Note: the PDK is modified. The flow below ran on IHP SG13G2 with a modified .lib file, in which the cells' delays, pin capacitances and power were randomly rescaled. The results are therefore not those of the original IHP SG13G2. The other PDK files (.lef, .gds, wire RC) are unchanged.

`src/rtl/apply_iteration_controller.sv`:
```
// Apply-stage iteration sequencer: launches each iteration, gathers per-core end/update flags,
// then advances the shared iteration id or stops on convergence, iteration limit or watchdog.
module apply_iteration_controller #(
  parameter int CORE_NUM        = 4,
  parameter int ITERATION_WIDTH = 8,
  parameter int TIMEOUT_WIDTH   = 24
) (
  input  logic                                clk,
  input  logic                                rst,
  input  logic                                start,
  input  logic                                abort,
  input  logic [ITERATION_WIDTH-1:0]          max_iteration,
  input  logic [TIMEOUT_WIDTH-1:0]            timeout_cycles,
  input  logic [CORE_NUM-1:0]                 core_iteration_end,
  input  logic [CORE_NUM-1:0]                 core_iteration_end_valid,
  input  logic [CORE_NUM-1:0]                 core_active_v_updated,
  input  logic [CORE_NUM-1:0]                 core_active_v_valid,
  output logic [CORE_NUM*ITERATION_WIDTH-1:0] iteration_id,
  output logic                                iteration_start,
  output logic                                iteration_done,
  output logic                                busy,
  output logic                                done,
  output logic [1:0]                          status
);

  localparam logic [2:0] S_IDLE   = 3'd0;
  localparam logic [2:0] S_LAUNCH = 3'd1;
  localparam logic [2:0] S_RUN    = 3'd2;
  localparam logic [2:0] S_CHECK  = 3'd3;
  localparam logic [2:0] S_DONE   = 3'd4;

  localparam logic [1:0] ST_CONVERGED = 2'd0;
  localparam logic [1:0] ST_LIMIT     = 2'd1;
  localparam logic [1:0] ST_TIMEOUT   = 2'd2;

  logic [2:0]                 state, state_nxt;
  logic [ITERATION_WIDTH-1:0] iter_id, iter_id_nxt;
  logic [ITERATION_WIDTH-1:0] max_iter_q, max_iter_nxt;
  logic [TIMEOUT_WIDTH-1:0]   timeout_q, timeout_nxt;
  logic [TIMEOUT_WIDTH-1:0]   wdog, wdog_nxt;
  logic [CORE_NUM-1:0]        end_mask, end_mask_nxt;
  logic [CORE_NUM-1:0]        new_ends;
  logic                       update_seen, update_seen_nxt;
  logic [1:0]                 status_q, status_nxt;
  logic                       all_ended;
  logic                       wdog_expired;
  logic [ITERATION_WIDTH-1:0] iter_id_inc;

  assign new_ends     = core_iteration_end_valid & core_iteration_end;
  assign all_ended    = &(end_mask | new_ends);
  assign wdog_expired = (timeout_q != '0) && (wdog == timeout_q - TIMEOUT_WIDTH'(1));
  assign iter_id_inc  = iter_id + ITERATION_WIDTH'(1);

  always_comb begin
    state_nxt       = state;
    iter_id_nxt     = iter_id;
    max_iter_nxt    = max_iter_q;
    timeout_nxt     = timeout_q;
    wdog_nxt        = wdog;
    end_mask_nxt    = end_mask;
    update_seen_nxt = update_seen;
    status_nxt      = status_q;

    if (abort) begin
      state_nxt       = S_IDLE;
      iter_id_nxt     = '0;
      max_iter_nxt    = '0;
      timeout_nxt     = '0;
      wdog_nxt        = '0;
      end_mask_nxt    = '0;
      update_seen_nxt = 1'b0;
      status_nxt      = ST_CONVERGED;
    end else begin
      case (state)
        S_IDLE, S_DONE: begin
          if (start) begin
            state_nxt       = S_LAUNCH;
            max_iter_nxt    = max_iteration;
            timeout_nxt     = timeout_cycles;
            iter_id_nxt     = '0;
            wdog_nxt        = '0;
            end_mask_nxt    = '0;
            update_seen_nxt = 1'b0;
            status_nxt      = ST_CONVERGED;
          end
        end
        S_LAUNCH: state_nxt = S_RUN;
        S_RUN: begin
          end_mask_nxt    = end_mask | new_ends;
          update_seen_nxt = update_seen | (|(core_active_v_updated & core_active_v_valid));
          wdog_nxt        = wdog + TIMEOUT_WIDTH'(1);
          // Completion in the same cycle as watchdog expiry takes precedence.
          if (all_ended) begin
            state_nxt = S_CHECK;
          end else if (wdog_expired) begin
            state_nxt  = S_DONE;
            status_nxt = ST_TIMEOUT;
          end
        end
        S_CHECK: begin
          if (!update_seen) begin
            state_nxt  = S_DONE;
            status_nxt = ST_CONVERGED;
          end else if ((max_iter_q != '0) && (iter_id_inc == max_iter_q)) begin
            state_nxt  = S_DONE;
            status_nxt = ST_LIMIT;
          end else if (&iter_id) begin
            state_nxt  = S_DONE;
            status_nxt = ST_LIMIT;
          end else begin
            state_nxt       = S_LAUNCH;
            iter_id_nxt     = iter_id_inc;
            wdog_nxt        = '0;
            end_mask_nxt    = '0;
            update_seen_nxt = 1'b0;
          end
        end
        default: state_nxt = S_IDLE;
      endcase
    end
  end

  // Pulses and flags are registered from the next state so they align with the state they describe.
  always_ff @(posedge clk or negedge rst) begin
    if (!rst) begin
      state           <= S_IDLE;
      iter_id         <= '0;
      max_iter_q      <= '0;
      timeout_q       <= '0;
      wdog            <= '0;
      end_mask        <= '0;
      update_seen     <= 1'b0;
      status_q        <= ST_CONVERGED;
      iteration_start <= 1'b0;
      iteration_done  <= 1'b0;
      busy            <= 1'b0;
      done            <= 1'b0;
    end else begin
      state           <= state_nxt;
      iter_id         <= iter_id_nxt;
      max_iter_q      <= max_iter_nxt;
      timeout_q       <= timeout_nxt;
      wdog            <= wdog_nxt;
      end_mask        <= end_mask_nxt;
      update_seen     <= update_seen_nxt;
      status_q        <= status_nxt;
      iteration_start <= (state_nxt == S_LAUNCH);
      iteration_done  <= (state_nxt == S_CHECK);
      busy            <= (state_nxt == S_LAUNCH) || (state_nxt == S_RUN) || (state_nxt == S_CHECK);
      done            <= (state_nxt == S_DONE);
    end
  end

  assign iteration_id = {CORE_NUM{iter_id}};
  assign status       = status_q;

endmodule

```
`config.mk`:
```
export PLATFORM = ihp-sg13g2
export DESIGN_NAME = apply_iteration_controller
export DESIGN_NICKNAME = d
export VERILOG_FILES = /design/src/rtl/apply_iteration_controller.sv
export SDC_FILE = /design/constraint.sdc
export NUM_CORES = 1
export LEC_CHECK = 0
export BUFFER_PORTS_ARGS = -buffer_cell sg13g2_buf_2
export CAP_MARGIN = 30
export CORE_UTILIZATION = 35
export CTS_CLUSTER_DIAMETER = 120
export DETAILED_ROUTE_END_ITERATION = 8
export LIB_FILES = /design/modified/sg13g2_stdcell_typ_1p20V_25C.lib
export SLEW_MARGIN = 15
export SYNTH_ARGS = -nofsm -noshare
export SYNTH_HDL_FRONTEND = slang
export SYNTH_SLANG_ARGS = --single-unit
export TNS_END_PERCENT = 50
```
`constraint.sdc`:
```
create_clock -name clk -period 2.56 [get_ports clk]
set_input_delay 0.256 -clock clk [delete_from_list [all_inputs] [get_ports clk]]
set_output_delay 0.256 -clock clk [all_outputs]
set_load 0.02 [all_outputs]
```
`ihp-sg13g2_excerpts/config.mk`:
```
# Excerpt of ihp-sg13g2/config.mk
# The design's config.mk overrides what is set with ?=.
export DONT_USE_CELLS += \
sg13g2_lgcp_1 \
sg13g2_sighold \
sg13g2_slgcp_1 \
sg13g2_dfrbp_2
export MIN_ROUTING_LAYER    ?= Metal2
export MAX_ROUTING_LAYER    ?= Metal5
```
`ihp-sg13g2_excerpts/tech.lef`:
```
# Excerpt of ihp-sg13g2/lef/sg13g2_tech.lef
LAYER Metal2
  TYPE ROUTING ;
  DIRECTION VERTICAL ;
  PITCH 0.48 ;
  WIDTH 0.20 ;
END Metal2
LAYER Metal3
  TYPE ROUTING ;
  DIRECTION HORIZONTAL ;
  PITCH 0.42 ;
  WIDTH 0.20 ;
END Metal3
LAYER Metal4
  TYPE ROUTING ;
  DIRECTION VERTICAL ;
  PITCH 0.48 ;
  WIDTH 0.20 ;
END Metal4
LAYER Metal5
  TYPE ROUTING ;
  DIRECTION HORIZONTAL ;
  PITCH 0.42 ;
  WIDTH 0.20 ;
END Metal5
# Excerpt of ihp-sg13g2/lef/sg13g2_stdcell.lef
SITE CoreSite
  CLASS CORE ;
  SIZE 0.48 BY 3.78 ;
END CoreSite
```
`ihp-sg13g2_excerpts/setRC.tcl`:
```
# Excerpt of ihp-sg13g2/setRC.tcl
# Resistance in kohm and capacitance in pF, per um of wire. Final timing uses extracted values instead.
set_layer_rc -layer Metal2 -resistance 2.53519E-03 -capacitance 1.69121E-04
set_layer_rc -layer Metal3 -resistance 1.54329E-03 -capacitance 1.82832E-04
set_layer_rc -layer Metal4 -resistance 6.31424E-04 -capacitance 1.66454E-04
set_layer_rc -layer Metal5 -resistance 6.84051E-04 -capacitance 8.57431E-05
set_wire_rc -signal -resistance 2.07259E-03 -capacitance 1.73072E-04
set_wire_rc -clock -resistance 2.48603E-03 -capacitance 1.44812E-04
```
`ihp-sg13g2_excerpts/modified/cells.lib`:
```
/* modified .lib (not the original values) */
/* Excerpt of the modified library that the flow read. It holds, for a selection of cell families,
   the type with the most instances after synthesis of the first run. It also covers part of the
   worst setup path after layout of the first run. Some of that path's arcs have their delay table,
   with only the index points near the path's slews and loads. Of an arc's conditions, only those
   that set its delay on the path are kept. The other tables are samples, cut to their first index
   points. Everything else is left out. */
/* /design/modified/sg13g2_stdcell_typ_1p20V_25C.lib (modified) */
library (sg13g2_stdcell_typ_1p20V_25C) {
  delay_model : table_lookup;
  capacitive_load_unit (1,pf);
  leakage_power_unit : "1pW";
  time_unit : "1ns";
  voltage_unit : "1V";
  input_threshold_pct_fall : 50;
  input_threshold_pct_rise : 50;
  nom_voltage : 1.2;
  output_threshold_pct_fall : 50;
  output_threshold_pct_rise : 50;
  slew_lower_threshold_pct_fall : 20;
  slew_lower_threshold_pct_rise : 20;
  slew_upper_threshold_pct_fall : 80;
  slew_upper_threshold_pct_rise : 80;
  power_lut_template (POWER_7x7ds1) {
    variable_1 : input_transition_time;
    variable_2 : total_output_net_capacitance;
  }
  lu_table_template (TIMING_DELAY_7x7ds1) {
    variable_1 : input_net_transition;
    variable_2 : total_output_net_capacitance;
  }
  power_lut_template (passive_POWER_7x1ds1) {
    variable_1 : input_transition_time;
  }
  cell (sg13g2_a22oi_1) {
    area : 10.8486;
    cell_leakage_power : 212.463;
    pin (Y) {
      direction : "output";
      function : "!((A1*A2)+(B1*B2))";
      timing () {
        related_pin : "B1";
        timing_sense : negative_unate;
        timing_type : combinational;
        when : "(A1 * !A2)";
        cell_rise (TIMING_DELAY_7x7ds1) {
          index_1 ("0.0966, 0.174, 0.3294");
          index_2 ("0.001, 0.0234, 0.039");
          values ( \
            "0.095477, 0.245497, 0.344121", \
            "0.118214, 0.283001, 0.38242", \
            "0.149766, 0.350013, 0.457702" \
          );
        }
      }
      internal_power () {
        related_pin : "B2";
        rise_power (POWER_7x7ds1) {
          index_1 ("0.0186, 0.0966");
          index_2 ("0.001, 0.0234");
          values ( \
            "0.00270429, 0.00295965", \
            "0.00242755, 0.00272335" \
          );
        }
      }
    }
    pin (A1) {
      direction : "input";
      capacitance : 0.00319672;
      rise_capacitance : 0.00317299;
      fall_capacitance : 0.00322045;
    }
    pin (A2) {
      direction : "input";
      capacitance : 0.00318856;
      rise_capacitance : 0.00324147;
      fall_capacitance : 0.00313566;
    }
    pin (B1) {
      direction : "input";
      capacitance : 0.00312901;
      rise_capacitance : 0.0032703;
      fall_capacitance : 0.00298772;
    }
    pin (B2) {
      direction : "input";
      capacitance : 0.00310585;
      rise_capacitance : 0.00317115;
      fall_capacitance : 0.00304056;
    }
  }
  cell (sg13g2_and2_1) {
    area : 9.072;
    cell_leakage_power : 214.672;
    pin (X) {
      direction : "output";
      function : "(A*B)";
    }
    pin (A) {
      direction : "input";
      capacitance : 0.00236458;
      rise_capacitance : 0.00236626;
      fall_capacitance : 0.00236289;
    }
    pin (B) {
      direction : "input";
      capacitance : 0.00235859;
      rise_capacitance : 0.00240823;
      fall_capacitance : 0.00230895;
    }
  }
  cell (sg13g2_and4_1) {
    area : 14.5152;
    pin (X) {
      direction : "output";
      function : "(A*B*C*D)";
      timing () {
        related_pin : "D";
        timing_sense : positive_unate;
        timing_type : combinational;
        cell_rise (TIMING_DELAY_7x7ds1) {
          index_1 ("0.0186, 0.0966");
          index_2 ("0.001, 0.0234");
          values ( \
            "0.199727, 0.318196", \
            "0.239695, 0.358713" \
          );
        }
      }
    }
    pin (A) {
      direction : "input";
      capacitance : 0.00220389;
      rise_capacitance : 0.00219145;
      fall_capacitance : 0.00221632;
    }
    pin (B) {
      direction : "input";
      capacitance : 0.00232108;
      rise_capacitance : 0.00235314;
      fall_capacitance : 0.00228902;
    }
    pin (C) {
      direction : "input";
      capacitance : 0.00231681;
      rise_capacitance : 0.00235752;
      fall_capacitance : 0.00227609;
    }
    pin (D) {
      direction : "input";
      capacitance : 0.00232421;
      rise_capacitance : 0.0023737;
      fall_capacitance : 0.00227471;
    }
  }
  cell (sg13g2_buf_1) {
    area : 7.2576;
    cell_leakage_power : 120.246;
    pin (X) {
      direction : "output";
      function : "A";
      timing () {
        related_pin : "A";
        timing_sense : positive_unate;
        timing_type : combinational;
        cell_fall (TIMING_DELAY_7x7ds1) {
          index_1 ("0.0186, 0.0966");
          index_2 ("0.001, 0.0234");
          values ( \
            "0.0985458, 0.201756", \
            "0.15985, 0.265794" \
          );
        }
      }
    }
    pin (A) {
      direction : "input";
      capacitance : 0.00210495;
      rise_capacitance : 0.00213224;
      fall_capacitance : 0.00207767;
    }
  }
  cell (sg13g2_dfrbpq_1) {
    area : 48.9888;
    cell_leakage_power : 1041.45;
    pin (Q) {
      direction : "output";
      function : "IQ";
    }
    pin (CLK) {
      direction : "input";
      capacitance : 0.00296356;
      rise_capacitance : 0.0031772;
      fall_capacitance : 0.0027143;
      internal_power () {
        rise_power (passive_POWER_7x1ds1) {
          index_1 ("0.0186, 0.0966");
          values ( \
            "0.00972118, 0.00938124" \
          );
        }
      }
    }
    pin (D) {
      direction : "input";
      capacitance : 0.00151899;
      rise_capacitance : 0.0015082;
      fall_capacitance : 0.0015298;
    }
    pin (RESET_B) {
      direction : "input";
      capacitance : 0.00544273;
      rise_capacitance : 0.00545335;
      fall_capacitance : 0.00543387;
    }
    ff (IQ,IQN) {
      clear : "RESET_B'";
      clocked_on : "CLK";
      next_state : "D";
    }
  }
  cell (sg13g2_dfrbpq_2) {
    area : 50.8032;
    pin (Q) {
      direction : "output";
      function : "IQ";
      timing () {
        related_pin : "CLK";
        timing_sense : non_unate;
        timing_type : rising_edge;
        cell_fall (TIMING_DELAY_7x7ds1) {
          index_1 ("0.0186, 0.0966");
          index_2 ("0.001, 0.0468, 0.078");
          values ( \
            "0.173468, 0.238336, 0.274797", \
            "0.212548, 0.277341, 0.313842" \
          );
        }
      }
    }
    pin (CLK) {
      direction : "input";
      capacitance : 0.00297359;
      rise_capacitance : 0.0031876;
      fall_capacitance : 0.00272391;
    }
    pin (D) {
      direction : "input";
      capacitance : 0.00152291;
      rise_capacitance : 0.00151226;
      fall_capacitance : 0.00153357;
    }
    pin (RESET_B) {
      direction : "input";
      capacitance : 0.00548987;
      rise_capacitance : 0.00550096;
      fall_capacitance : 0.00548064;
    }
    ff (IQ,IQN) {
      clear : "RESET_B'";
      clocked_on : "CLK";
      next_state : "D";
    }
  }
  cell (sg13g2_inv_1) {
    area : 5.4432;
    cell_leakage_power : 139.237;
    pin (Y) {
      direction : "output";
      function : "!(A)";
      timing () {
        related_pin : "A";
        timing_sense : negative_unate;
        timing_type : combinational;
        cell_rise (TIMING_DELAY_7x7ds1) {
          index_1 ("0.0186, 0.0966, 0.174");
          index_2 ("0.001, 0.0234");
          values ( \
            "0.0269398, 0.111215", \
            "0.0521818, 0.166866", \
            "0.0647917, 0.210949" \
          );
        }
      }
    }
    pin (A) {
      direction : "input";
      capacitance : 0.00275275;
      rise_capacitance : 0.00280243;
      fall_capacitance : 0.00270308;
    }
  }
  cell (sg13g2_mux2_1) {
    area : 18.144;
    cell_leakage_power : 418.776;
    pin (X) {
      direction : "output";
      function : "(!S*A0)+(S*A1)";
      timing () {
        related_pin : "A0";
        timing_sense : positive_unate;
        timing_type : combinational;
        cell_rise (TIMING_DELAY_7x7ds1) {
          index_1 ("0.0186, 0.0966, 0.174");
          index_2 ("0.001, 0.0234, 0.039");
          values ( \
            "0.103424, 0.195873, 0.253983", \
            "0.149915, 0.242799, 0.301036", \
            "0.181552, 0.275605, 0.334029" \
          );
        }
      }
    }
    pin (A0) {
      direction : "input";
      capacitance : 0.00239127;
      rise_capacitance : 0.00242779;
      fall_capacitance : 0.00235475;
    }
    pin (A1) {
      direction : "input";
      capacitance : 0.00248076;
      rise_capacitance : 0.00251713;
      fall_capacitance : 0.0024444;
    }
    pin (S) {
      direction : "input";
      capacitance : 0.00434327;
      rise_capacitance : 0.00438307;
      fall_capacitance : 0.00430347;
    }
  }
  cell (sg13g2_nand3_1) {
    area : 9.072;
    cell_leakage_power : 103.75;
    pin (Y) {
      direction : "output";
      function : "!(A*B*C)";
    }
    pin (A) {
      direction : "input";
      capacitance : 0.00221742;
      rise_capacitance : 0.00224512;
      fall_capacitance : 0.00218973;
    }
    pin (B) {
      direction : "input";
      capacitance : 0.00231731;
      rise_capacitance : 0.00239848;
      fall_capacitance : 0.00223613;
    }
    pin (C) {
      direction : "input";
      capacitance : 0.00229396;
      rise_capacitance : 0.00238719;
      fall_capacitance : 0.00220073;
    }
  }
  cell (sg13g2_nand4_1) {
    area : 10.8864;
    pin (Y) {
      direction : "output";
      function : "!(A*B*C*D)";
      timing () {
        related_pin : "D";
        timing_sense : negative_unate;
        timing_type : combinational;
        cell_fall (TIMING_DELAY_7x7ds1) {
          index_1 ("0.0186, 0.0966, 0.174");
          index_2 ("0.001, 0.0234");
          values ( \
            "0.108673, 0.341766", \
            "0.14252, 0.37988", \
            "0.165715, 0.410601" \
          );
        }
      }
    }
    pin (A) {
      direction : "input";
      capacitance : 0.00221069;
      rise_capacitance : 0.0022349;
      fall_capacitance : 0.00218648;
    }
    pin (B) {
      direction : "input";
      capacitance : 0.00231796;
      rise_capacitance : 0.00239237;
      fall_capacitance : 0.00224354;
    }
    pin (C) {
      direction : "input";
      capacitance : 0.00233238;
      rise_capacitance : 0.00241658;
      fall_capacitance : 0.00224818;
    }
    pin (D) {
      direction : "input";
      capacitance : 0.00230949;
      rise_capacitance : 0.00240338;
      fall_capacitance : 0.00221561;
    }
  }
  cell (sg13g2_nor2_1) {
    area : 7.2576;
    cell_leakage_power : 182.432;
    pin (Y) {
      direction : "output";
      function : "!(A+B)";
    }
    pin (A) {
      direction : "input";
      capacitance : 0.00249336;
      rise_capacitance : 0.00246999;
      fall_capacitance : 0.00251673;
    }
    pin (B) {
      direction : "input";
      capacitance : 0.00239363;
      rise_capacitance : 0.00245407;
      fall_capacitance : 0.00233318;
    }
  }
  cell (sg13g2_nor4_2) {
    area : 21.7728;
    pin (Y) {
      direction : "output";
      function : "!(A+B+C+D)";
      timing () {
        related_pin : "A";
        timing_sense : negative_unate;
        timing_type : combinational;
        cell_rise (TIMING_DELAY_7x7ds1) {
          index_1 ("0.0186, 0.0966, 0.174");
          index_2 ("0.001, 0.0468, 0.078");
          values ( \
            "0.215736, 0.749061, 1.10676", \
            "0.26512, 0.799513, 1.15849", \
            "0.297429, 0.837409, 1.1968" \
          );
        }
      }
    }
    pin (A) {
      direction : "input";
      capacitance : 0.00472228;
      rise_capacitance : 0.00466773;
      fall_capacitance : 0.00477683;
    }
    pin (B) {
      direction : "input";
      capacitance : 0.00468807;
      rise_capacitance : 0.00467384;
      fall_capacitance : 0.00470229;
    }
    pin (C) {
      direction : "input";
      capacitance : 0.00465109;
      rise_capacitance : 0.00467412;
      fall_capacitance : 0.00462806;
    }
    pin (D) {
      direction : "input";
      capacitance : 0.00453786;
      rise_capacitance : 0.00468932;
      fall_capacitance : 0.00438639;
    }
  }
  cell (sg13g2_o21ai_1) {
    area : 9.072;
    cell_leakage_power : 252.014;
    pin (Y) {
      direction : "output";
      function : "!((A1+A2)*B1)";
      timing () {
        related_pin : "B1";
        timing_sense : negative_unate;
        timing_type : combinational;
        when : "(!A1 * A2)";
        cell_rise (TIMING_DELAY_7x7ds1) {
          index_1 ("0.0186, 0.0966, 0.174");
          index_2 ("0.001, 0.0234, 0.039");
          values ( \
            "0.048753, 0.193185, 0.290441", \
            "0.0929851, 0.273896, 0.373267", \
            "0.116273, 0.341217, 0.448727" \
          );
        }
      }
      internal_power () {
        related_pin : "B1";
        rise_power (POWER_7x7ds1) {
          index_1 ("0.0186, 0.0966");
          index_2 ("0.001, 0.0234, 0.039");
          values ( \
            "0.00146722, 0.00191215, 0.00190555", \
            "0.00133435, 0.00170767, 0.00174143" \
          );
        }
      }
    }
    pin (A1) {
      direction : "input";
      capacitance : 0.00343898;
      rise_capacitance : 0.00353346;
      fall_capacitance : 0.0033445;
    }
    pin (A2) {
      direction : "input";
      capacitance : 0.00340741;
      rise_capacitance : 0.00359809;
      fall_capacitance : 0.00321673;
    }
    pin (B1) {
      direction : "input";
      capacitance : 0.00327382;
      rise_capacitance : 0.00336561;
      fall_capacitance : 0.00318203;
    }
  }
  cell (sg13g2_or3_1) {
    area : 12.7008;
    cell_leakage_power : 184.104;
    pin (X) {
      direction : "output";
      function : "(A+B+C)";
    }
    pin (A) {
      direction : "input";
      capacitance : 0.00236075;
      rise_capacitance : 0.00237038;
      fall_capacitance : 0.00235113;
    }
    pin (B) {
      direction : "input";
      capacitance : 0.00230014;
      rise_capacitance : 0.00233359;
      fall_capacitance : 0.0022667;
    }
    pin (C) {
      direction : "input";
      capacitance : 0.0021868;
      rise_capacitance : 0.00227444;
      fall_capacitance : 0.00209917;
    }
  }
  cell (sg13g2_or4_1) {
    area : 14.5152;
    pin (X) {
      direction : "output";
      function : "(A+B+C+D)";
      timing () {
        related_pin : "B";
        timing_sense : positive_unate;
        timing_type : combinational;
        cell_fall (TIMING_DELAY_7x7ds1) {
          index_1 ("0.0186, 0.0966");
          index_2 ("0.001, 0.0234");
          values ( \
            "0.250228, 0.370196", \
            "0.286834, 0.407019" \
          );
        }
      }
    }
    pin (A) {
      direction : "input";
      capacitance : 0.00235494;
      rise_capacitance : 0.00236693;
      fall_capacitance : 0.00234296;
    }
    pin (B) {
      direction : "input";
      capacitance : 0.00227241;
      rise_capacitance : 0.00230435;
      fall_capacitance : 0.00224047;
    }
    pin (C) {
      direction : "input";
      capacitance : 0.00224259;
      rise_capacitance : 0.00228899;
      fall_capacitance : 0.00219621;
    }
    pin (D) {
      direction : "input";
      capacitance : 0.00216788;
      rise_capacitance : 0.00226278;
      fall_capacitance : 0.00207299;
    }
  }
  cell (sg13g2_xnor2_1) {
    area : 14.5152;
    cell_leakage_power : 292.15;
    pin (Y) {
      direction : "output";
      function : "!(A^B)";
      timing () {
        related_pin : "A";
        timing_sense : non_unate;
        timing_type : combinational;
        cell_rise (TIMING_DELAY_7x7ds1) {
          index_1 ("0.0186, 0.0966");
          index_2 ("0.001, 0.0234");
          values ( \
            "0.084314, 0.288943", \
            "0.127004, 0.338804" \
          );
        }
      }
    }
    pin (A) {
      direction : "input";
      capacitance : 0.00517205;
      rise_capacitance : 0.00520258;
      fall_capacitance : 0.00514151;
    }
    pin (B) {
      direction : "input";
      capacitance : 0.00468125;
      rise_capacitance : 0.00470084;
      fall_capacitance : 0.00466165;
    }
  }
}
```
# results with the modified .lib
* Cells and area after synthesis of the first run, for the excerpt's cell types
Cells by type:
- dfrbpq_1 | number 77, area of all instances 3772.1 sq um
- buf_1 | number 56, area of all instances 406.4 sq um
- o21ai_1 | number 54, area of all instances 489.9 sq um
- inv_1 | number 52, area of all instances 283.0 sq um
- a22oi_1 | number 40, area of all instances 433.9 sq um
- nor2_1 | number 36, area of all instances 261.3 sq um
- nand3_1 | number 32, area of all instances 290.3 sq um
- and2_1 | number 21, area of all instances 190.5 sq um
- nand4_1 | number 17, area of all instances 185.1 sq um
- xnor2_1 | number 16, area of all instances 232.2 sq um
- and4_1 | number 10, area of all instances 145.2 sq um
- mux2_1 | number 8, area of all instances 145.2 sq um
- nor4_2 | number 4, area of all instances 87.1 sq um
- or3_1 | number 4, area of all instances 50.8 sq um
- or4_1 | number 1, area of all instances 14.5 sq um
- other types (19) | number 181, area of all instances 1985.0 sq um
- total | number 609, area of all instances 8972.5 sq um

* Worst setup path after layout of the first run, arc by arc
With extracted wires. A load is pins plus wire; the timer also models wire resistance, so a delay can differ from the table's value at that load.
Launch: path kind reg-to-reg, launch clock arrival 0.5889 ns
Arcs:
- dfrbpq_2 | pins CLK -> Q, edges rise -> fall, wire delay to the input 0.0000 ns, input transition 0.0621 ns, load 0.0140 pF, cell delay 0.2135 ns
- buf_1 | pins A -> X, edges fall -> fall, wire delay to the input 0.0001 ns, input transition 0.0359 ns, load 0.0077 pF, cell delay 0.1432 ns
- or4_1 | pins B -> X, edges fall -> fall, wire delay to the input 0.0001 ns, input transition 0.0622 ns, load 0.0129 pF, cell delay 0.3342 ns
- nor4_2 | pins A -> Y, edges fall -> rise, wire delay to the input 0.0002 ns, input transition 0.1007 ns, load 0.0128 pF, cell delay 0.4047 ns
- buf_1 | pins A -> X, edges rise -> rise, wire delay to the input 0.0002 ns, input transition 0.3241 ns, load 0.0044 pF, cell delay 0.2662 ns
- nand4_1 | pins B -> Y, edges rise -> fall, wire delay to the input 0.0000 ns, input transition 0.0725 ns, load 0.0041 pF, cell delay 0.1493 ns
- a22oi_1 | pins B1 -> Y, edges fall -> rise, wire delay to the input 0.0000 ns, input transition 0.1225 ns, load 0.0040 pF, cell delay 0.1236 ns
- and4_1 | pins D -> X, edges rise -> rise, wire delay to the input 0.0000 ns, input transition 0.0948 ns, load 0.0028 pF, cell delay 0.2481 ns
- nand4_1 | pins D -> Y, edges rise -> fall, wire delay to the input 0.0000 ns, input transition 0.0543 ns, load 0.0199 pF, cell delay 0.3219 ns
- or3_1 | pins A -> X, edges fall -> fall, wire delay to the input 0.0005 ns, input transition 0.3438 ns, load 0.0040 pF, cell delay 0.3021 ns
- o21ai_1 | pins B1 -> Y, edges fall -> rise, wire delay to the input 0.0000 ns, input transition 0.0563 ns, load 0.0017 pF, cell delay 0.0752 ns
End of the path: arrival 3.1724 ns, required time 3.0013 ns, setup slack -0.1711 ns

# results with the modified .lib
==> metrics.md, run 1 <==
| Metric | Value |
|---|---|
| Status | complete, but fails checks |
| Failing checks | max-fanout violations, negative setup slack |
| Cell area after layout | 11500 um^2 |
| Synth Register Bits | 77 |
| Layout area overhead | 28.0% |
| 1st-iter DRT viols | 449 |
| Pwr Total | 0.00318 W |
| Vias | 4877 |
| Worst setup path startpoint | timeout_q[0]$_DFFE_PN0P_ |
| Worst EP arrival | 3170 ps |
| CTS Buf Count | 17 |
| Placer's final routability congestion estimate | 0.526 |
| Slowest cell on the critical path | nor4_2 |
| Final Hold Viols | 0 |
| Post-Route WL | 20.0 mm |
| Syn Std Cell Area | 8970 um^2 |
| Bufs and invs on worst path | 2 |
| Slew Viols, Final | 0 |
| Metal2 WL | 11.0 mm |
| RSZ-0062 raised after global routing | yes |
| Total grt overflow | 0 |
| Power density cells | 277 nW/um^2 |
| Post-DP HPWL | 15.4 mm |
| Metal3 Wirelength | 8.21 mm |
| Critical path peak fanout | 3 |
| Sequential cell area fraction in the yosys report | 42.0% |
| Metal4 routed WL | 848 um |
| Cell family with most CP delay | simple AND/OR/NAND/NOR gates |
| Worst-Skew Late Latency | 590 ps |
| Top post-synthesis cells by count | dfrbpq_1, buf_1, o21ai_1 |
| CP Launch Type | flop |
| Cells along the critical path | buf_1, or4_1, nor4_2, buf_1, nand4_1, a22oi_1, and4_1, nand4_1, or3_1, o21ai_1 |
| Tapcell Cnt | 0 |
| Vias in the first global route | 4998 |
| Clock Tree Buf Depth | 2 |
| Worst setup path end | done$_DFF_PN0_ |
| I/O pin cnt | 90 |
| Cell variety after synth | 34 |
| Slew @ Worst Pin | 650 ps |
| Final period util | 107% |
| Max Freq | 366 MHz |
| Initial Util | 36.2% |
| Layout Skew | 5.83 ps |
| P_leak | 1470 nW |
| Die ar. | 38100 um^2 |
| Syn Nets | 661 |
| Clk sinks | 77 |
| Filler cells | 1457 |
| Cell with the most instances after synthesis | dfrbpq_1 |
| PortBufs | 89 |
| Ys flop type | dfrbpq_1 |
| Layout Nets | 835 |
| Slowest stage delay, CP | 400 ps |
| # diodes | 0 |
| Die W | 195 um |
| CTS tree | built |
| Dpl cell area | 9700 um^2 |
| Die Height | 195 um |
| Max-fanout violation count | 1 |
| First-pass GRT wire length | 32.0 mm |
| Final core occ | 46.4% |
| Highest ir drop seen on vdd | 3490 uV |
| FF-to-FF End | done$_DFF_PN0_ |
| CTS root buffer | buf_8 |
| Post-route ant nets | 0 |
| Worst Slack Setup Final | -171 ps |
| Critical path depth | 10 |
| Main area contributors after synthesis | dfrbpq_1, o21ai_1, a22oi_1, buf_1, a21oi_1 |
| Max-Cap Viols | 0 |
| Cell taking the most area after synthesis | dfrbpq_1 |
| Worst setup path class | flop to flop |
| Top routing layer in use | Metal5 |
| Worst Hold Class | primary input to async pin |
| Mapped Avg Cell Area | 14.7 um^2 |
| # H-tree levels | 4 |
| Reg2Reg Depth | 10 |
| Synth Instances | 609 |
| Initial antenna violation count | 0 |
| Core footprint | 24800 um^2 |
| Ys Warns | 1 |
| Post-layout min period | 2730 ps |
| Final setup violation count | 12 |
| DR WL/cell | 25.2 um |
| Relative slew slack | 74.1% |
| Largest net degree at the start of global routing | 17 |
| Dpl ws | -159 ps |
| FF-to-FF Start | timeout_q[0]$_DFFE_PN0P_ |
| Post-synth top area share | 42.0% |
| Gr usage total | 7.14% |
| Worst EP required | 3000 ps |
| First drt pass iteration count | 4 |
| Routed vias/inst | 6.14 |
| Worst R2R Setup Slack | -170 ps |
| Layout cell share with drive strength beyond 1 | 19.8% |
| DRC Markers | 0 |
| Critical path endpoint category | flop |
| Core Rows | 41 |
| Clk slew on worst S/H paths | 60 ps |
cell type report:
type	count	area, um^2	area share (%)
Multi-Input combinational cell	403	4240	36.9
Clock buffer	27	822	7.16
Inverter	52	283	2.46
Clock inverter	3	16.3	0.142
Timing Repair Buffer	232	2340	20.4
Sequential cell	77	3780	32.9
worst register-to-register path: cells and delay by family (launching register included):
kind | cells | stage delay (ps)
buffers and inverters | 2 | 410
AO/OA/AOI/OAI | 2 | 200
flip-flops | 1 | 210
AND/OR/NAND/NOR | 6 | 1750
stage by stage:
step	hold WS [ps]	TNS (ps)	std cells
finish	97.9	-561	794
global route	93.2	-6940	794
CTS	6.40	-153	788
detailed placement	311	-656	707
global placement	307	-92.3	707
floorplan	293	-617	609
worst min path at each step:
stage                                     end  depth (start not counted)  slack (ps)
finish              timeout_q[11]$_DFFE_PN0P_                          1         100
global route        timeout_q[11]$_DFFE_PN0P_                          1          90
CTS                 max_iter_q[7]$_DFFE_PN0P_                          3           6
detailed placement      status[1]$_DFFE_PN0P_                          2         310
global placement      end_mask[3]$_DFFE_PN0P_                          2         310
floorplan             update_seen$_DFFE_PN0P_                          2         290
registers in the layout (all words and copies together), names as in the netlist:
signal / flops
update_seen: 1
wdog: 24
state: 2
end_mask: 4
iteration_done: 1
done: 1
busy: 1
timeout_q: 24
iteration_start: 1
status: 2
iter_id: 8
max_iter_q: 8
power by group:
part	internal (W)	switching (W)	total (W)
clock network	0.000880	0.000405	0.00129
registers	0.00148	0.0000288	0.00150
logic	0.000180	0.000210	0.000391
total	0.00254	0.000644	0.00318
layer usage:
metal | GRT usage [%] | vias up
Metal5 | 0 | -
Metal4 | 0.312 | 2
Metal3 | 10.4 | 152
Metal2 | 18.8 | 2214
Metal1 | - | 2509
logic make-up after synthesis:
family,synth area share (%)
simple gates,24.2
compound gates,15.5
buf+inv,11.6
flops,42.0
xor+xnor,5.01
mux,1.62
what timing repair did:
item / 4_1_cts / 5_1_grt
gates resized for setup: 14 / 15
endpoints found under the hold margin: 36 / 1
setup buffers: 11 / 5
pin swaps: 23 / 20
setup endpoints to repair: 16 / 49
hold buffers: 40 / 1
cell usage in the layout, fill, tap and decap left out, types with 9 or more instances in the layout:
master / instances
buf_2: 102
buf_1: 93
dfrbpq_1: 71
inv_1: 55
o21ai_1: 54
dlygate4sd3_1: 41
a22oi_1: 40
nor2_1: 36
nand3_1: 32
a21oi_1: 30
nand2_1: 25
and2_1: 20
nand4_1: 17
xnor2_1: 16
buf_16: 16
xor2_1: 15
nor3_1: 14
nand2b_1: 13
nor4_1: 9
nor4_2: 9
a21o_1: 9
No activity file was read; power rests on OpenSTA's default activity.
==> run 2: changes to the inputs <==
- PLACE_DENSITY_LB_ADDON: not set -> 0.2
# results with the modified .lib
==> run 2 against run 1 <==
The flow still finishes with violations (max-fanout violations, negative setup slack). Worst hold slack lost 43 ps. Via count decreased by 2.8%. Die area is the same. Cell count increased by 1.5%. Worst setup slack gained 71 ps. Global-route usage shrank 0.19 points. Routed wire length fell by 1.8%. Design area is 1.1% higher. Critical path depth is the same. Clock power rose by 3%. Sequential share of layout area down 0.37 points. Clock-buffer cell count rose by 5. Largest cell class unchanged. Highest routed layer is now Metal4.
==> metrics.md, run 2 (same netlist as run 1, synthesis figures left out) <==
| Metric | Value |
|---|---|
| Status | complete, but fails checks |
| Failing checks | max-fanout violations, negative setup slack |
| DRC Markers | 0 (unchanged) |
| Worst Slack Setup Final | -100 ps (+70.7 ps) |
| Core Rows | 41 (unchanged) |
| Final Hold Viols | 0 (unchanged) |
| I/O pin cnt | 90 (unchanged) |
| # H-tree levels | 4 (unchanged) |
| Metal2 WL | 10.5 mm (-4.6%) |
| Post-layout min period | 2660 ps (-70.7 ps) |
| CTS root buffer | buf_8 |
| CP Launch Type | flop |
| Top Registers | timeout_q: 24 flops, wdog: 24 flops |
| First-pass GRT wire length | 31.2 mm (-2.6%) |
| Clock Tree Buf Depth | 2 (unchanged) |
| Bufs and invs on worst path | 2 (unchanged) |
| Initial antenna violation count | 0 (unchanged) |
| Slew @ Worst Pin | 458 ps (-192 ps) |
| Relative slew slack | 81.7% (+7.7 points) |
| Total grt overflow | 0 (unchanged) |
| Cell family with most CP delay | simple AND/OR/NAND/NOR gates |
| Slowest cell on the critical path | nor4_2 |
| CTS Buf Count | 17 (unchanged) |
| Max-fanout violation count | 1 (unchanged) |
| Metal4 routed WL | 553 um (-35%) |
| Power density cells | 278 nW/um^2 (+0.47%) |
| Core footprint | 24800 um^2 (unchanged) |
| Layout cell share with drive strength beyond 1 | 19.7% (-0.046 points) |
| PortBufs | 89 (unchanged) |
| Worst Hold Class | primary input to flop |
| Placer's final routability congestion estimate | 0.525 (-0.19%) |
| Post-route ant nets | 0 (unchanged) |
| Vias | 4741 (-2.8%) |
| Pwr Total | 0.00323 W (+1.6%) |
| DR WL/cell | 24.4 um (-3.3%) |
| Cells along the critical path | nor4_2, nand4_1, buf_2, nor4_1, nor4_1, a21oi_1, nand4_1, buf_2, or3_1, o21ai_1 |
| Layout area overhead | 29.4% |
| Clk slew on worst S/H paths | 60 ps (about the same) |
| Worst EP required | 3000 ps (about the same) |
| Layout Nets | 845 (+1.2%) |
| Post-Route WL | 19.6 mm (-1.8%) |
| Initial Util | 36.2% (unchanged) |
| Gr usage total | 6.95% (-0.19 points) |
| Vias in the first global route | 4901 (-1.9%) |
| # diodes | 0 (unchanged) |
| Worst setup path class | flop to flop |
| 1st-iter DRT viols | 287 (-36%) |
| Post-DP HPWL | 15.5 mm (+0.62%) |
| Highest ir drop seen on vdd | 2880 uV (-17%) |
| Layout Skew | 6.78 ps (+0.953 ps) |
| Max Freq | 376 MHz (+2.7%) |
| Die Height | 195 um (unchanged) |
| Critical path endpoint category | flop |
| Die ar. | 38100 um^2 (unchanged) |
| First drt pass iteration count | 4 (unchanged) |
| Worst EP arrival | 3100 ps (-70 ps) |
| Final core occ | 46.9% (+0.50 points) |
| Commonest non-fill, non-tap cell in the layout | buf_1 |
| Final period util | 104% (-2.8 points) |
| Largest net degree at the start of global routing | 17 (unchanged) |
| Filler cells | 1473 (+1.1%) |
| RSZ-0062 raised after global routing | yes |
| Slowest stage delay, CP | 370 ps (-30 ps) |
| Slew Viols, Final | 0 (unchanged) |
| Final setup violation count | 5 (-7) |
| Metal3 Wirelength | 8.64 mm (+5.2%) |
| P_leak | 1450 nW (-1.3%) |
| Register area | 3780 um^2 (about the same) |
| Die W | 195 um (unchanged) |
| Routed vias/inst | 5.88 (-4.2%) |
| Dpl ws | -293 ps (-134 ps) |
| Area of the multi-input gates | 4240 um^2 (unchanged) |
| CTS tree | built |
| Clk sinks | 77 (unchanged) |
| Tapcell Cnt | 0 (unchanged) |
| Critical path peak fanout | 5 (+2) |
| Max-Cap Viols | 0 (unchanged) |
| Commonest cells after routing, fill and taps aside | buf_1, buf_2, dfrbpq_1 |
| Worst-Skew Late Latency | 590 ps (about the same) |
==> run 2: cell types whose count changed in the layout (fill, tap and decap cells not counted), moves of 2 or more <==
cell	before	now
buf_1	93	107
buf_2	102	99
buf_4	0	3
inv_1	55	52
nor2_1	36	34
nor2_2	6	8
==> run 2: path summary, 6_finish.rpt <==
path,slack (ps),start,to,depth (start not counted)
worst max-delay path,-100,timeout_q[1]$_DFFE_PN0P_,done$_DFF_PN0_,10
worst min-delay path,50,core_active_v_valid[2],update_seen$_DFFE_PN0P_,5
worst max register to register,-100,timeout_q[1]$_DFFE_PN0P_,done$_DFF_PN0_,10
worst min register to register,340,status[1]$_DFFE_PN0P_,status[1]$_DFFE_PN0P_,2
max in group asynchronous,1530,rst,wdog[1]$_DFFE_PN0P_,3
min in group asynchronous,180,rst,timeout_q[11]$_DFFE_PN0P_,1
==> run 2: stage by stage <==
step / cells / TNS (ps) / cell area [um^2] / hold slack, ps
6_report: 806 / -320 / 11600 / 54.9
5_1_grt: 806 / -4150 / 11600 / 61.0
4_1_cts: 797 / -365 / 11400 / 40.9
3_5_place_dp: 722 / -1010 / 9830 / 314
3_3_place_gp: 722 / -586 / 9830 / 312
2_1_floorplan: 609 / -617 / 8990 / 293
==> run 2: worst reg2reg max path, stage by stage, from the launching register on <==
cell and delay, ps:
dfrbpq_1 200, nor4_2 370, nand4_1 280, buf_2 290, nor4_1 330, nor4_1 230, a21oi_1 110, nand4_1 150
buf_2 260, or3_1 210, o21ai_1 80
==> run 2: metal layers <==
layer | vias up | GRT usage (%) | part of all wire (%)
Metal1 | 2526 | - | -
Metal2 | 2124 | 17.0 | 53
Metal3 | 91 | 11.1 | 44
Metal4 | 0 | 0.266 | 2.8
Metal5 | - | 0 | 0
==> run 2: where the power goes <==
| group | total, W | internal, W | switching, W |
|---|---|---|---|
| clock | 0.00133 | 0.000919 | 0.000414 |
| combinational | 0.000394 | 0.000185 | 0.000209 |
| sequential | 0.00150 | 0.00147 | 0.0000266 |
| total | 0.00323 | 0.00258 | 0.000650 |
==> run 2: area by class of cell <==
class	count	share of cell area (%)
Timing Repair Buffer	242	20.9
Inverter	52	2.44
Multi-Input combinational cell	403	36.5
Sequential cell	77	32.6
Clock buffer	32	7.58
==> run 2: what timing repair did <==
item,CTS,global route
setup buffers,2,9
gates resized for setup,5,20
endpoints found under the setup margin,6,39
pin swaps,8,30
hold buffers,41,0
endpoints found under the hold margin,37,0
==> run 3: changes to the inputs <==
- MAX_ROUTING_LAYER: not set -> Metal4
# results with the modified .lib
==> run 3 against run 2 <==
Utilization about the same. Sequential share of layout area about the same. Clock skew down 0.92 ps. Worst setup slack about the same. Die area unchanged. The run still ends with max-fanout violations, negative setup slack unresolved. Via count up 0.23%. Register-to-register slack about the same. First-iteration DRC count down 8.0%. Critical path depth unchanged. Critical endpoint unchanged. Clock power about the same. Highest routed layer unchanged. Fmax about the same. Worst hold slack worse by 0.90 ps.
==> metrics.md, run 3 (same netlist as run 1, synthesis figures left out) <==
| Metric | Value |
|---|---|
| Tapcell Cnt | 0 (unchanged) |
| Clock Tree Buf Depth | 2 (unchanged) |
| NetSw | 0.000651 W (+0.23%) |
| Vias | 4752 (+0.23%) |
| Core footprint | 24800 um^2 (unchanged) |
| CTS tree | built |
| Internal power | 0.00258 W (unchanged) |
| P_leak | 1450 nW (about the same) |
| Final Hold Viols | 0 (unchanged) |
| Max-Cap Viols | 0 (unchanged) |
| RSZ-0062 raised after global routing | yes |
| Slew @ Worst Pin | 460 ps (+2.06 ps) |
| Die W | 195 um (unchanged) |
| Register area | 3780 um^2 (unchanged) |
| Vias in the first global route | 4935 (+0.69%) |
| Final TNS setup | -288 ps (+32.5 ps) |
| Clock power frac | 41.3% (about the same) |
| Die ar. | 38100 um^2 (unchanged) |
| Slew Viols, Final | 0 (unchanged) |
| Clk slew on worst S/H paths | 70 ps (about the same) |
| Commonest cells after routing, fill and taps aside | buf_1, buf_2, dfrbpq_1 |
| Relative slew slack | 81.7% (-0.082 points) |
| Max Freq | 376 MHz (about the same) |
| Core Rows | 41 (unchanged) |
| # H-tree levels | 4 (unchanged) |
| First drt pass iteration count | 4 (unchanged) |
| Post-Route WL | 19.7 mm (+0.36%) |
| Gr usage total | 9.63% (+2.7 points) |
| Max-fanout violation count | 1 (unchanged) |
| Worst EP required | 3000 ps (about the same) |
| Layout cell share with drive strength beyond 1 | 19.7% (-0.024 points) |
| Top Registers | timeout_q: 24 flops, wdog: 24 flops |
| Pwr Total | 0.00323 W (about the same) |
| Post-DP HPWL | 15.5 mm (unchanged) |
| Failing checks | max-fanout violations, negative setup slack |
| Power density cells | 278 nW/um^2 (about the same) |
| Initial Util | 36.2% (unchanged) |
| Combinational power share | 12.2% (about the same) |
| Largest net degree at the start of global routing | 17 (unchanged) |
| Clk sinks | 77 (unchanged) |
| Layout Skew | 5.87 ps (-0.916 ps) |
| Die Height | 195 um (unchanged) |
| 1st-iter DRT viols | 264 (-8.0%) |
| CTS Buf Count | 17 (unchanged) |
| Placer's final routability congestion estimate | 0.654 (+24%) |
| I/O pin cnt | 90 (unchanged) |
| Layout area overhead | 29.4% (about the same) |
| Initial antenna violation count | 0 (unchanged) |
| Dpl ws | -293 ps (unchanged) |
| Hold WS | 54.0 ps (-0.900 ps) |
| Critical path endpoint category | flop |
| CP Launch Type | flop |
| Area of the multi-input gates | 4240 um^2 (unchanged) |
| CTS root buffer | buf_8 |
| Layout Nets | 846 (+0.12%) |
| Worst-Skew Late Latency | 590 ps (about the same) |
| Highest ir drop seen on vdd | 2890 uV (+0.31%) |
| First-pass GRT wire length | 31.2 mm (+0.16%) |
| # diodes | 0 (unchanged) |
| DRC Markers | 0 (unchanged) |
| Critical path peak fanout | 5 (unchanged) |
| PortBufs | 89 (unchanged) |
| Worst Slack Setup Final | -101 ps (-0.296 ps) |
| Worst R2R Setup Slack | -100 ps (about the same) |
| Flop pwr share | 46.5% (about the same) |
| Total grt overflow | 0 (unchanged) |
| Final period util | 104% (about the same) |
| Worst Hold Class | primary input to flop |
| DR WL/cell | 24.4 um (+0.23%) |
| Filler cells | 1472 (-0.068%) |
| Status | complete, but fails checks |
| Post-route ant nets | 0 (unchanged) |
| Worst EP arrival | 3100 ps (about the same) |
| Post-layout min period | 2660 ps (+0.296 ps) |
| Routed vias/inst | 5.89 (+0.11%) |
| Final setup violation count | 5 (unchanged) |
| Worst setup path class | flop to flop |
| Sw frac | 20.1% (+0.037 points) |
| Commonest non-fill, non-tap cell in the layout | buf_1 |
==> run 3: cell type report <==
| type | count | area share (%) |
|---|---|---|
| clock buffers | 32 | 7.58 |
| inverters | 52 | 2.44 |
| multi-input cells | 403 | 36.5 |
| flip-flops and latches | 77 | 32.6 |
| repair buffers | 243 | 20.9 |
==> run 3: timing repair <==
item | 4_1_cts | 5_1_grt
hold buffers | 41 | 0
setup endpoints to repair | 6 | 39
endpoints found under the hold margin | 37 | 0
pin swaps | 8 | 35
setup buffers | 2 | 10
cloned | 0 | 0
resized for setup | 5 | 20
==> run 3: path summary, 6_finish.rpt <==
check,from,cells after the start,endpoint
setup / recovery,timeout_q[1]$_DFFE_PN0P_,10,done$_DFF_PN0_
hold / removal,core_active_v_valid[2],5,update_seen$_DFFE_PN0P_
setup reg to reg,timeout_q[1]$_DFFE_PN0P_,10,done$_DFF_PN0_
hold reg to reg,status[1]$_DFFE_PN0P_,2,status[1]$_DFFE_PN0P_
max in group asynchronous,rst,3,wdog[1]$_DFFE_PN0P_
min in group asynchronous,rst,1,done$_DFF_PN0_
==> run 3: routing by layer <==
layer | GRT usage [%] | vias up | wire [um]
Metal2 | 17.0 | 2138 | 10600
Metal3 | 11.2 | 87 | 8650
Metal1 | - | 2527 | -
Metal5 | - | - | 0
Metal4 | 0.266 | 0 | 503
==> run 3: power by group through the flow <==
stage          sequential, W  combinational, W  clock, W
2_1_floorplan        0.00152          0.000214         0
3_3_place_gp         0.00153          0.000330         0
3_5_place_dp         0.00153          0.000337         0
4_1_cts              0.00150          0.000376   0.00137
5_1_grt              0.00151          0.000438   0.00142
6_report             0.00150          0.000395   0.00134
==> run 3: critical path, cell delays in order, from the launching register on <==
cell and delay (ps):
dfrbpq_1 200, nor4_2 380, nand4_1 280, buf_2 290, nor4_1 330, nor4_1 230, a21oi_1 110, nand4_1 150
buf_2 250, or3_1 210, o21ai_1 80
==> run 3: per-stage QoR <==
step / std cells / area [um^2] / util [%]
floorplan: 609 / 8990 / -
global placement: 722 / 9830 / 39.7
detailed placement: 722 / 9830 / 39.7
CTS: 797 / 11400 / 46.1
global route: 807 / 11600 / 46.9
finish: 807 / 11600 / 46.9
